--- src/rtl/matrix_mac_engine.sv ---
// NxN unsigned matrix multiply-accumulate engine: element-serial load of A and B,
// one sequential MAC computing C = A*B or C += A*B, registered random-access result read.
module matrix_mac_engine #(
    parameter int N  = 2,
    parameter int DW = 2,
    parameter int CW = 8,
    parameter int AW = (N > 1) ? $clog2(N) : 1
) (
    input  logic          clk,
    input  logic          rst_n,
    input  logic          in_valid,
    output logic          in_ready,
    input  logic [DW-1:0] in_data,
    output logic          load_done,
    input  logic          start,
    input  logic          accumulate,
    input  logic          clear,
    output logic          busy,
    output logic          done,
    output logic          ovf,
    input  logic [AW-1:0] rd_row,
    input  logic [AW-1:0] rd_col,
    output logic [CW-1:0] rd_data
);

    typedef enum logic [1:0] {
        ST_LOAD,
        ST_READY,
        ST_COMPUTE
    } state_t;

    localparam logic [AW-1:0] LAST = AW'(N - 1);

    state_t state;

    logic [DW-1:0] a_mem [N][N];
    logic [DW-1:0] b_mem [N][N];
    logic [CW-1:0] c_mem [N][N];

    // Load position: ld_sel = 0 while filling A, 1 while filling B.
    logic [AW-1:0] ld_row;
    logic [AW-1:0] ld_col;
    logic          ld_sel;

    logic [AW-1:0] ci;
    logic [AW-1:0] cj;
    logic [AW-1:0] ck;
    logic          acc_mode;
    logic [CW-1:0] acc;

    logic [2*DW-1:0] mac_prod;
    logic [CW-1:0]   mac_seed;
    logic [CW:0]     mac_sum;
    logic            load_fire;
    logic            load_last;
    logic            mac_write;
    logic            mac_last;
    logic            c_clear;
    logic            rd_in_range;

    // NOTE: every signal assigned in always_comb gets a value on every path
    // (defaults or full if/else) so no latch is inferred.
    always_comb begin
        mac_prod = (2*DW)'(a_mem[ci][ck]) * (2*DW)'(b_mem[ck][cj]);
        if (ck == '0) begin
            mac_seed = acc_mode ? c_mem[ci][cj] : '0;
        end else begin
            mac_seed = acc;
        end
        mac_sum     = {1'b0, mac_seed} + (CW+1)'(mac_prod);
        load_fire   = (state == ST_LOAD) && in_valid && in_ready;
        load_last   = ld_sel && (ld_row == LAST) && (ld_col == LAST);
        mac_write   = (state == ST_COMPUTE) && (ck == LAST);
        mac_last    = mac_write && (ci == LAST) && (cj == LAST);
        c_clear     = clear && (state != ST_COMPUTE);
        rd_in_range = ({1'b0, rd_row} < (AW+1)'(N)) && ({1'b0, rd_col} < (AW+1)'(N));
    end

    // Control FSM: state, load position, loop indices and the registered status outputs.
    // NOTE: sequential state uses non-blocking assignments only, so every register
    // samples the pre-edge value of the others regardless of statement order.
    always_ff @(posedge clk or negedge rst_n) begin
        if (!rst_n) begin
            state     <= ST_LOAD;
            in_ready  <= 1'b0;
            load_done <= 1'b0;
            busy      <= 1'b0;
            done      <= 1'b0;
            ld_row    <= '0;
            ld_col    <= '0;
            ld_sel    <= 1'b0;
            ci        <= '0;
            cj        <= '0;
            ck        <= '0;
            acc_mode  <= 1'b0;
            acc       <= '0;
        end else begin
            done <= 1'b0;
            case (state)
                ST_LOAD: begin
                    in_ready <= 1'b1;
                    if (load_fire) begin
                        if (ld_col == LAST) begin
                            ld_col <= '0;
                            if (ld_row == LAST) begin
                                ld_row <= '0;
                                ld_sel <= ~ld_sel;
                            end else begin
                                ld_row <= ld_row + 1'b1;
                            end
                        end else begin
                            ld_col <= ld_col + 1'b1;
                        end
                        if (load_last) begin
                            state     <= ST_READY;
                            in_ready  <= 1'b0;
                            load_done <= 1'b1;
                        end
                    end
                end

                ST_READY: begin
                    // clear takes priority; a coincident start is dropped.
                    if (start && !clear) begin
                        state     <= ST_COMPUTE;
                        busy      <= 1'b1;
                        load_done <= 1'b0;
                        acc_mode  <= accumulate;
                        ci        <= '0;
                        cj        <= '0;
                        ck        <= '0;
                    end
                end

                ST_COMPUTE: begin
                    acc <= mac_sum[CW-1:0];
                    if (ck == LAST) begin
                        ck <= '0;
                        if (cj == LAST) begin
                            cj <= '0;
                            if (ci == LAST) begin
                                ci <= '0;
                            end else begin
                                ci <= ci + 1'b1;
                            end
                        end else begin
                            cj <= cj + 1'b1;
                        end
                    end else begin
                        ck <= ck + 1'b1;
                    end
                    if (mac_last) begin
                        state    <= ST_LOAD;
                        busy     <= 1'b0;
                        done     <= 1'b1;
                        in_ready <= 1'b1;
                        ld_row   <= '0;
                        ld_col   <= '0;
                        ld_sel   <= 1'b0;
                    end
                end

                default: begin
                    state <= ST_LOAD;
                end
            endcase
        end
    end

    // Operand storage. A and B survive a compute and are only replaced by a new load.
    // NOTE: these arrays are deliberately reset; the engine must come out of reset
    // with defined operands and results, which costs a reset on every element.
    always_ff @(posedge clk or negedge rst_n) begin
        if (!rst_n) begin
            for (int r = 0; r < N; r++) begin
                for (int c = 0; c < N; c++) begin
                    a_mem[r][c] <= '0;
                    b_mem[r][c] <= '0;
                end
            end
        end else if (load_fire) begin
            if (ld_sel) begin
                b_mem[ld_row][ld_col] <= in_data;
            end else begin
                a_mem[ld_row][ld_col] <= in_data;
            end
        end
    end

    // Result storage and sticky overflow; clear is honoured only outside COMPUTE.
    always_ff @(posedge clk or negedge rst_n) begin
        if (!rst_n) begin
            for (int r = 0; r < N; r++) begin
                for (int c = 0; c < N; c++) begin
                    c_mem[r][c] <= '0;
                end
            end
            ovf <= 1'b0;
        end else if (c_clear) begin
            for (int r = 0; r < N; r++) begin
                for (int c = 0; c < N; c++) begin
                    c_mem[r][c] <= '0;
                end
            end
            ovf <= 1'b0;
        end else if (state == ST_COMPUTE) begin
            if (mac_sum[CW]) begin
                ovf <= 1'b1;
            end
            if (mac_write) begin
                c_mem[ci][cj] <= mac_sum[CW-1:0];
            end
        end
    end

    // Registered read port; out-of-range indices read as zero.
    always_ff @(posedge clk or negedge rst_n) begin
        if (!rst_n) begin
            rd_data <= '0;
        end else begin
            rd_data <= rd_in_range ? c_mem[rd_row][rd_col] : '0;
        end
    end

endmodule

--- config.mk ---
export PLATFORM = ihp-sg13g2
export DESIGN_NAME = matrix_mac_engine
export DESIGN_NICKNAME = d
export VERILOG_FILES = /design/src/rtl/matrix_mac_engine.sv
export SDC_FILE = /design/constraint.sdc
export NUM_CORES = 1
export LEC_CHECK = 0
export BUFFER_PORTS_ARGS = -buffer_cell sg13g2_buf_2
export CAP_MARGIN = 10
export CORE_MARGIN = 24
export CORE_UTILIZATION = 27
export CTS_BUF_LIST = sg13g2_buf_4 sg13g2_buf_8
export DETAILED_ROUTE_END_ITERATION = 8
export PLACE_DENSITY = 0.48
export SYNTH_ARGS = -nofsm -noshare
export SYNTH_HDL_FRONTEND = slang
export SYNTH_SLANG_ARGS = --single-unit
--- constraint.sdc ---
create_clock -name clk -period 2.3 [get_ports clk]
set_input_delay 0.115 -clock clk [delete_from_list [all_inputs] [get_ports clk]]
set_output_delay 0.115 -clock clk [all_outputs]
set_load 0.01 [all_outputs]
==> impl_summary.md, run 1 <==
Final layout
The finished cells cover 0.008462 mm². From synthesis to final layout, the design area changed by 6.435%. The number of nets in the layout is 493. The library cells used most frequently in the layout, excluding fill and tap cells, are 78 x sg13g2_dfrbpq_1, 58 x sg13g2_nand3_1, 52 x sg13g2_buf_1, 48 x sg13g2_o21ai_1, 32 x sg13g2_nand2_1.

The utilization of the core after routing is 29.69%. The most common cell after layout, fill and taps aside is sg13g2_dfrbpq_1. The area used by sequential logic in the layout is 0.003821 mm². In the final layout, the multi-input gates occupy 0.003591 mm².

The number of antenna repair diodes is 0. The post-route netlist has 9.110% of its cells at a drive strength greater than 1. The layout has 1869 filler cells.

Placed design
The detailed placement HPWL is 11700 µm. Routability-driven placement finished with a final weighted congestion of 0.4743. The number of buffers inserted by port buffering is 22. The placed instances occupy a cell area of 0.008050 mm².

The worst setup slack before clock tree synthesis is 0.2461 ns.

Setup path
The arrival time of data at the critical path endpoint is 2.17 ns. The timing endpoint of the critical path is c_mem[23]$_DFFE_PN0P_. The worst register-to-register path begins at cj$_DFFE_PN0P_. The endpoint of the worst register-to-register path is c_mem[23]$_DFFE_PN0P_. The worst setup path is captured at a register.

The setup path with the least slack is of type register to register. The critical path data required time is 2.41 ns. In this run the worst path has a maximum fanout of 8. The worst reg2reg path depth is 10. The worst setup path startpoint is cj$_DFFE_PN0P_. The worst setup path is launched from a register. Across all register-to-register paths, the minimum setup slack is 0.24 ns.

Detailed routing
Summed over all nets, wire length on Metal4 after detailed routing comes to 203 µm. For this block, wires on Metal2 add up to 7665 µm. Wires add up to 15370 µm.

The remaining number of nets flagged by the antenna check after routing is 0. For this run, design rule violations remaining after detail routing come to 0. Using the TritonRoute via totals, the vias-per-cell ratio works out to 7.021.

The total number of vias is 3391. Dividing the detail-routed wire length by the instance count gives 31.82 µm. The first-pass detailed-route iteration total is 4. The first routing iteration left 106 violations. The routed design uses 7501 µm of Metal3 wire.

Pwr
The maximum VDD drop is 5.996 mV. For this design the ratio of total power to cell area is 536.0 mW/mm². The static leakage power is 1.294 µW.

Timing
Setup slack on the critical path of the routed design comes to 0.2399 ns. The max-fanout violation count is 1. At the pin with the least slew margin, the transition time is 0.4432 ns.

The count of final hold-check violations is 0. The max-slew violation total from the final report came to 0. The highest clock rate is 485.4 MHz. In the finished design, the share of the clock period the worst path needs comes to 89.57%.

In the final timing run, aggregate negative setup slack is 0 ns. In this run the tightest slew margin relative to its limit is 82.32%. The worst path in the final design needs a cycle of 2.060 ns, including I/O delays and setup. The final count of negative-setup-slack endpoints is 0. The worst clock skew is 0.004296 ns. The worst hold slack after final layout is 0.06670 ns. Setup repair after global routing left no endpoint under its margin.

Floorplanning
After floorplanning, the core was sized to cover 0.02850 mm². The effective utilization at floorplan is 27.90%. The flow inserted 0 tap cells. The die covers 0.04822 mm². The top-level port count is 23.

The floorplan has 44 rows. The vertical die dimension is 219.6 µm. The die width is 219.6 µm.

Clock tree
The maximum number of buffers from clock root to sink is 2. The CTS sink count is 78. The count of hold buffers inserted by post-cts repair is 0. The buffer cell driving the clock tree root is sg13g2_buf_8. Clock-pin slew was measured on the worst setup and hold paths at 0.03 ns. The number of clock buffers inserted by TritonCTS is 17.

TritonCTS built the clock tree. The clock network latency to the later pin of the worst-skew pair is 0.23 ns. The post-CTS setup buffer count is 0.

The number of gates given a new drive strength after cts is 0. CTS built an H-tree with a depth of 4.

Synthesis
For this run, the number of Yosys warnings is 1. The average cell area after synthesis is 18.15 µm². In this run the cell area of the synthesized design comes to 0.007951 mm².

Synthesis instantiated 31 different standard cells from the library. The most instantiated flip-flop cell in the synthesis netlist is sg13g2_dfrbpq_1. The flop and latch count out of synthesis is 78. The cell count after synthesis is 438. The post-synthesis net count is 448. The sequential share of the synthesized area is 48.06%.

Global routing
The most heavily used metal layer in global routing is Metal2. The Metal3 layer usage reported by global route is 7.804%. For this run the aggregate overflow at the end of global routing stands at 0. The fraction of Metal4 tracks used by global routing is 0%. The number of global-route vias before repair is 3539. Entering global routing, the biggest net connects 17 pins. The Metal2 layer usage reported by global route is 9.848%.

The overall routing resource usage is 4.368%. The wire length of the first global-routing pass is 24020 µm. The initial antenna violation count is 0.

Flow run
The total of max-cap violations is 0.

Run status
The run finished, with violations left. The final reports fail on max-fanout violations.

Min path
The path class of the lowest-slack min-delay path is input pin to register.
logic make-up after synthesis:
logic type,count (synthesis),synth area share [%]
xor gates and xnor gates,7,1.278
muxes,43,14.58
and+or+nand+nor,184,21.18
AOI/OAI and AO/OA,68,8.122
buffers and inverters,58,6.778
DFF,78,48.06
where the power goes:
group	switching (µW)	internal, µW
registers	157	2220
logic	649	607
clock network	360	540
total	1170	3370
flip-flops by register name (all words and copies together) (netlist names), 2 cells and up:
register,cells
b_mem,8
state,2
rd_data,8
acc,8
c_mem,32
a_mem,8
layout make-up:
cell class                      instances  area share (%)
Sequential cell                        78           45.15
Clock buffer                           17           4.738
Inverter                                8          0.5146
Multi-Input combinational cell        302           42.43
Timing Repair Buffer                   76           7.033
Clock inverter                          2          0.1286
per-stage QoR:
step / std cells / power (µW)
3_5_place_dp: 464 / 3655
3_3_place_gp: 464 / 3653
5_1_grt: 483 / 4762
4_1_cts: 483 / 4566
2_1_floorplan: 438 / 3417
6_report: 483 / 4536
cells in the mapped netlist, drive strengths merged (2+ instances only):
cell type  number  area (µm²)
a21o            2       25.40
a21oi          10       90.72
a221oi          2       29.03
a22oi           6       65.09
and2           13       117.9
and4            3       43.55
buf            50       495.3
dfrbpq         78        3821
inv             8       43.55
mux2           24       435.5
mux4           19       723.9
nand2          34       254.0
nand3          58       526.2
nand3b          3       38.10
nand4          14       152.4
nor2           17       127.0
nor2b          12       108.9
nor3           13       117.9
nor4            7       76.20
o21ai          48       435.5
or2             3       27.22
or4             5       72.58
xnor2           5       72.58
xor2            2       29.03
how the worst min path moves through the flow:
| stage | startpoint | to | slack (ns) | cells past startpoint |
|---|---|---|---|---|
| floorplan | clear | ovf$_DFFE_PN0P_ | 0.19 | 1 |
| global placement | acc[2]$_DFFE_PN0P_ | acc[2]$_DFFE_PN0P_ | 0.27 | 2 |
| detailed placement | acc[0]$_DFFE_PN0P_ | acc[0]$_DFFE_PN0P_ | 0.28 | 2 |
| CTS | clear | ovf$_DFFE_PN0P_ | 0.06 | 2 |
| global route | clear | ovf$_DFFE_PN0P_ | 0.07 | 2 |
| finish | clear | ovf$_DFFE_PN0P_ | 0.07 | 2 |
critical path: stages (launching register included):
cell,delay (ns)
sg13g2_dfrbpq_1,0.35
sg13g2_buf_2,0.24
sg13g2_mux2_1,0.14
sg13g2_nand3b_1,0.11
sg13g2_and2_1,0.11
sg13g2_a221oi_1,0.25
sg13g2_o21ai_1,0.12
sg13g2_and4_1,0.17
sg13g2_buf_1,0.17
sg13g2_or4_1,0.23
sg13g2_nand4_1,0.05
per-layer routing:
layer   part of all wire (%)  vias to the layer above
Metal1                     -                     1745
Metal2                    50                     1597
Metal3                    49                       49
Metal4                   1.3                        0
Metal5                     0                        -
No activity file was read; power rests on OpenSTA's default activity.
==> run 2: changes to the inputs <==
Settings changed: CORE_UTILIZATION 27 to 35, PLACE_DENSITY 0.48 to 0.57.
==> run 2 against run 1 <==
Compared with the run above:
- the run still ends with max-fanout violations unresolved
- largest power group unchanged
- clock power is 0.8% lower
- critical path depth stayed put
- flip-flop and latch count stayed put
- sequential power hardly changed
- highest routed layer unchanged
- final area is 0.13% higher
- non-clock buffer count is 1 higher
- critical endpoint is now c_mem[31]$_DFFE_PN0P_
- maximum frequency is 0.13% higher
- clock skew is 0.011 ns higher
- critical path type unchanged
==> impl_summary.md, run 2 (same netlist as run 1, synthesis figures left out) <==
Setup path
The cell class contributing the biggest share of worst-path delay is simple AND/OR/NAND/NOR gates. STA classifies the critical path endpoint as a register. The maximum net fanout on the critical path is 8 (unchanged). The highest cell delay on the worst timing path is 0.37 ns (+0.02 ns). The critical path data required time came to 2.40 ns (about the same).

The buffers plus inverters on the worst setup path is 2 (unchanged). The category of the critical setup timing path is register to register. The cell type of the slowest stage on the worst timing path is sg13g2_dfrbpq_1. The signal on the critical path passes through buf_2, mux2_1, nand3b_1, and2_1, a221oi_1, o21ai_1, and4_1, buf_1, or4_1, nand4_1.

The critical path startpoint category is a register. The arrival time of data at the critical path endpoint is 2.16 ns (about the same).

Final layout
The top cell types in the final layout, fill and taps aside, are 78 x sg13g2_dfrbpq_1, 58 x sg13g2_nand3_1, 51 x sg13g2_buf_1, 48 x sg13g2_o21ai_1, 32 x sg13g2_nand2_1. The number of nets in the layout is 494 (+0.20%). The flip-flop count of the largest register, all copies and words added is 32 (unchanged). The multi-input combinational cell area came to 0.003591 mm² (unchanged). The final-layout fill cell count came to 1386 (-26%). The fraction of layout cells with a size suffix above 1 is 9.504% (+0.39 points). The area used by sequential logic in the layout came to 0.003821 mm² (unchanged).

The number of antenna repair diodes was 0 (unchanged). The register ranked first by flip-flop count is c_mem. The synthesis-to-layout area growth is 6.572%. Leaving out fill and tap cells, the most frequent cell in the layout is sg13g2_dfrbpq_1.

Timing
The worst clock skew came to 0.01490 ns (+0.01060 ns). The shortest clock period the worst path allows after layout is 2.057 ns (-0.002716 ns). The max-slew violation total from the final report is 0 (unchanged). The max-fanout violation count came to 1 (unchanged). The final count of negative-setup-slack endpoints came to 0 (unchanged). The highest clock rate is 486.1 MHz (+0.13%). The count of final hold-check violations is 0 (unchanged).

Setup repair after global routing left no endpoint under its margin. The actual slew at the worst max-slew pin is 0.4533 ns (+0.01003 ns). The part of the cycle the worst path needs is 89.45% (-0.12 points). The total negative slack for setup checks is 0 ns (unchanged). The worst slew slack as a fraction of its limit is 81.92% (-0.40 points).

Global routing
The maximum number of pins on one net before global-route repair is 17 (unchanged). The initial antenna violation count is 0 (unchanged). The wire length of the first global-routing pass is 23160 µm (-3.6%).

The number of global-route vias before repair is 3501 (-1.1%). The overall routing resource usage is 5.156% (+0.79 points). The final global-route overflow total is 0 (unchanged).

Placed design
The number of buffers inserted by port buffering came to 22 (unchanged). The last weighted congestion value of the routability-driven placer came to 0.4815 (+1.5%). The detailed placement HPWL is 11270 µm (-3.7%).

Detailed routing
The final wirelength is 14820 µm (-3.6%). The remaining number of nets flagged by the antenna check after routing is 0 (unchanged). The wire length per cell after detailed routing is 30.63 µm (-3.8%). The DRC violation count after routing is 0 (unchanged). The starting DRC count in detailed routing is 142 (+34%).

The first-pass detailed-route iteration total came to 4 (unchanged). The vias per cell is 7.093 (+1.0%). The total number of vias is 3433 (+1.2%).

Floorplanning
The number of rows in the core area is 39 (-11%). The inserted tap cell count is 0 (unchanged). The total die area is 0.03949 mm² (-18%).

The die width came to 198.7 µm (-9.5%). The effective utilization at floorplan is 35.78% (+7.9 points). The placeable core region is 0.02222 mm² (-22%). The vertical die dimension is 198.7 µm (-9.5%). The top-level port count is 23 (unchanged).

Clock tree
The post-CTS setup buffer count is 0 (unchanged). The maximum number of buffers from clock root to sink is 2 (unchanged). The tree is rooted in a sg13g2_buf_8. The count of hold buffers inserted by post-cts repair was 0 (unchanged).

The CTS clock-pin slew for the worst setup and hold paths is 0.03 ns (about the same). The CTS sink count is 78 (unchanged). The total number of H-tree levels is 4 (unchanged).

The CTS tree is built. The clock network latency to the later pin of the worst-skew pair came to 0.24 ns (about the same). The number of gates given a new drive strength after cts was 0 (unchanged).

The number of clock buffers inserted by TritonCTS is 17 (unchanged).

Run status
The run finished, with violations left. The final reports fail on max-fanout violations.

Pwr
The total power consumption of the routed design is 4540 µW (about the same). The maximum VDD drop is 4.142 mV (-31%). The static leakage power is 0.9003 µW (-30%). The power per standard cell area is 535.8 mW/mm² (about the same).

Flow run
The total of max-cap violations was 0 (unchanged).

Min path
The path class of the lowest-slack min-delay path is input pin to register.
-- run 2: cell types whose count changed in the layout (fill, tap and decap cells not counted), sizes merged --
| cell | change |
|---|---|
| buf | +1 |
-- run 2: routing by layer --
layer | part of all wire, % | wire length (µm) | track usage, %
Metal2 | 52 | 7691 | 12.38
Metal3 | 46 | 6869 | 8.629
Metal4 | 1.8 | 263 | 0
Metal5 | 0 | 0 | 0
-- run 2: worst paths after layout --
kind | from | end | slack, ns | cells after the start
max in group asynchronous | rst_n | c_mem[14]$_DFFE_PN0P_ | 1.48 | 4
min | clear | ovf$_DFFE_PN0P_ | 0.07 | 2
min in group asynchronous | rst_n | b_mem[5]$_DFFE_PN0P_ | 0.11 | 1
max reg2reg | cj$_DFFE_PN0P_ | c_mem[31]$_DFFE_PN0P_ | 0.24 | 10
max | cj$_DFFE_PN0P_ | c_mem[31]$_DFFE_PN0P_ | 0.24 | 10
min reg2reg | acc[1]$_DFFE_PN0P_ | acc[1]$_DFFE_PN0P_ | 0.29 | 2
-- run 2: per-stage QoR --
| step | cells | area (µm²) | util (%) | hold slack, ns | setup slack [ns] |
|---|---|---|---|---|---|
| 2_1_floorplan | 438 | 7951 | - | 0.1943 | 0.6874 |
| 3_3_place_gp | 465 | 8060 | 36.27 | 0.2773 | 0.2998 |
| 3_5_place_dp | 465 | 8060 | 36.27 | 0.2806 | 0.2326 |
| 4_1_cts | 484 | 8471 | 38.13 | 0.07393 | 0.1924 |
| 5_1_grt | 484 | 8473 | 38.13 | 0.03217 | 0.03866 |
| 6_report | 484 | 8473 | 38.13 | 0.06622 | 0.2426 |
-- run 2: final cells by class --
cell class,count,area share [%]
Clock buffer,17,4.732
Clock inverter,2,0.1285
Inverter,8,0.5139
Multi-Input combinational cell,302,42.38
Sequential cell,78,45.10
Timing Repair Buffer,77,7.152
-- run 2: power breakdown --
group	internal [µW]	switching [µW]
sequential	2220	154
clock	539	354
combinational	615	653
==> run 3: changes to the inputs <==
Settings changed: PLACE_DENSITY 0.57 to 0.51, RECOVER_POWER from default to 100.
==> run 3 against run 2 <==
Compared with the run above:
- the run still ends with max-fanout violations unresolved
- largest cell class unchanged
- wire length up 0.93%
- register-to-register slack better by 0.06 ns
- sequential share of layout area up 0.24 points
- maximum frequency up 2.9%
- clock skew down 0.010 ns
- largest power group unchanged
- global-route usage up 0.16 points
- worst hold slack worse by 0.016 ns
- count of clock-buffer cells in the layout unchanged
- critical path depth down 1
- flip-flop and latch count unchanged
==> impl_summary.md, run 3 (same netlist as run 1, synthesis figures left out) <==
Timing
The worst slew slack as a fraction of its limit is 82.70% (+0.77 points). The max-fanout violation count is 1 (unchanged). The highest clock rate came to 499.9 MHz (+2.9%).

The part of the cycle the worst path needs is 86.97% (-2.5 points). The max-slew violation total from the final report is 0 (unchanged). Setup repair after global routing left no endpoint under its margin. The final count of negative-setup-slack endpoints came to 0 (unchanged). The least setup slack across all paths after layout is 0.2997 ns (+0.05712 ns). The worst hold slack after final layout is 0.05030 ns (-0.01592 ns). The total negative slack for setup checks is 0 ns (unchanged). The actual slew at the worst max-slew pin is 0.4339 ns (-0.01938 ns). The shortest clock period the worst path allows after layout is 2.000 ns (-0.05712 ns). The worst clock skew is 0.004861 ns (-0.01004 ns).

The count of final hold-check violations is 0 (unchanged).

Detailed routing
The final wirelength is 14960 µm (+0.93%). The remaining number of nets flagged by the antenna check after routing is 0 (unchanged). The starting DRC count in detailed routing is 192 (+35%). The DRC violation count after routing is 0 (unchanged). The wire length per cell after detailed routing is 31.04 µm (+1.3%). The vias per cell is 6.946 (-2.1%).

The total number of vias is 3348 (-2.5%). The first-pass detailed-route iteration total came to 4 (unchanged).

Setup path
The cell class contributing the biggest share of worst-path delay is simple AND/OR/NAND/NOR gates. The highest cell delay on the worst timing path came to 0.34 ns (-0.03 ns). The cell type of the slowest stage on the worst timing path is sg13g2_dfrbpq_1. In this design, the critical path's most frequently occurring cell is sg13g2_nand4_1. The critical path data required time is 2.41 ns (about the same). The critical path startpoint category is a register. The arrival time of data at the critical path endpoint is 2.11 ns (-0.05 ns).

STA classifies the critical path endpoint as a register. The buffers plus inverters on the worst setup path came to 1 (-1). The setup slack on the worst flop-to-flop path is 0.30 ns (+0.06 ns).

Walking the worst path, the cells encountered are mux4_1, nand2_1, xnor2_1, o21ai_1, nand4_1, and4_1, buf_1, or4_1, nand4_1. The maximum net fanout on the critical path is 8 (unchanged). The critical path is of the register to register type.

Clock tree
The number of clock buffers inserted by TritonCTS is 17 (unchanged). The maximum number of buffers from clock root to sink came to 2 (unchanged). The clock network latency to the later pin of the worst-skew pair came to 0.23 ns (about the same).

The CTS sink count is 78 (unchanged). The CTS tree is built. The count of hold buffers inserted by post-cts repair is 0 (unchanged).

The CTS clock-pin slew for the worst setup and hold paths is 0.03 ns (about the same). The total number of H-tree levels is 4 (unchanged). The buffer cell driving the clock tree root is sg13g2_buf_8.

Floorplanning
The die width is 198.7 µm (unchanged). The total die area is 0.03949 mm² (unchanged). The placeable core region is 0.02222 mm² (unchanged). The number of rows in the core area came to 39 (unchanged). The effective utilization at floorplan is 35.78% (unchanged). The top-level port count is 23 (unchanged). The vertical die dimension was 198.7 µm (unchanged). The inserted tap cell count is 0 (unchanged).

Final layout
The number of nets in the layout is 492 (-0.40%). The number of antenna repair diodes is 0 (unchanged). The flip-flop count of the largest register, all copies and words added is 32 (unchanged). The final-layout fill cell count came to 1412 (+1.9%). The most common cell after layout, fill and taps aside is sg13g2_dfrbpq_1. The synthesis-to-layout area growth is 6.048%.

In the layout the commonest cells are 77 x sg13g2_dfrbpq_1, 66 x sg13g2_buf_1, 58 x sg13g2_nand3_1, 48 x sg13g2_o21ai_1, 33 x sg13g2_nand2_1. The fraction of layout cells with a size suffix above 1 came to 6.017% (-3.5 points). The register ranked first by flip-flop count is c_mem.

Pwr
The power per standard cell area is 536.4 mW/mm² (+0.12%). The static leakage power is 0.8961 µW (-0.47%). The maximum VDD drop is 5.494 mV (+33%).

Placed design
The detailed placement HPWL was 11370 µm (+0.88%). The last weighted congestion value of the routability-driven placer is 0.4768 (-0.98%). The number of buffers inserted by port buffering is 22 (unchanged). The worst setup slack before clock tree synthesis is 0.2340 ns (+0.001394 ns).

Global routing
The most heavily used metal layer in global routing is Metal2. The Metal2 layer usage reported by global route came to 12.66% (+0.27 points). The wire length of the first global-routing pass is 23800 µm (+2.7%).

The number of global-route vias before repair was 3527 (+0.74%). The Metal3 layer usage reported by global route was 8.989% (+0.36 points). The maximum number of pins on one net before global-route repair is 17 (unchanged). The fraction of Metal4 tracks used by global routing came to 0% (unchanged). The initial antenna violation count is 0 (unchanged). The final global-route overflow total is 0 (unchanged). The overall routing resource usage is 5.318% (+0.16 points).

Min path
The tightest min-delay check is of the input pin to register type.

Run status
The flow ran to the end, but the final reports show violations. The checks that failed: max-fanout violations.

Flow run
The total of max-cap violations is 0 (unchanged).
-- run 3: cell count changes in the layout (fill, tap and decap cells not counted), sizes merged --
cell and delta:
buf -2
-- run 3: final cells by class --
cell class / instances / area [µm²] / share of cell area, %
Clock buffer: 17 / 401.0 / 4.756
Clock inverter: 2 / 10.89 / 0.1291
Inverter: 8 / 43.55 / 0.5165
Multi-Input combinational cell: 302 / 3587 / 42.54
Sequential cell: 78 / 3823 / 45.34
Timing Repair Buffer: 75 / 566.1 / 6.714
-- run 3: worst paths after layout --
| kind | start | endpoint | cells after the start |
|---|---|---|---|
| max | ci$_DFFE_PN0P_ | c_mem[15]$_DFFE_PN0P_ | 9 |
| min | clear | ovf$_DFFE_PN0P_ | 2 |
| max reg2reg | ci$_DFFE_PN0P_ | c_mem[15]$_DFFE_PN0P_ | 9 |
| min reg2reg | acc[5]$_DFFE_PN0P_ | acc[5]$_DFFE_PN0P_ | 2 |
| max in group asynchronous | rst_n | rd_data[6]$_DFF_PN0_ | 4 |
| min in group asynchronous | rst_n | a_mem[5]$_DFFE_PN0P_ | 1 |
-- run 3: layer usage --
layer | vias up | wire [µm]
Metal5 | - | 0
Metal3 | 50 | 7095
Metal2 | 1556 | 7613
Metal4 | 0 | 253
Metal1 | 1742 | -
-- run 3: per-stage QoR --
stage | cell area (µm²) | total power [µW] | util [%] | std cells
final | 8432 | 4523 | 37.95 | 482
after global routing | 8432 | 4756 | 37.95 | 482
after floorplan | 7951 | 3417 | - | 438
after global placement | 8047 | 3644 | 36.22 | 462
after CTS | 8459 | 4565 | 38.07 | 481
after detailed placement | 8047 | 3659 | 36.22 | 462
-- run 3: power by group --
group	internal (µW)	switching, µW	total [µW]
registers	2220	159	2380
clock network	540	357	897
logic	601	640	1240
-- run 3: timing repair --
item	CTS	global route
setup buffers	0	1
setup endpoints to repair	0	3
endpoints found under the hold margin	0	0
gates resized for setup	0	1
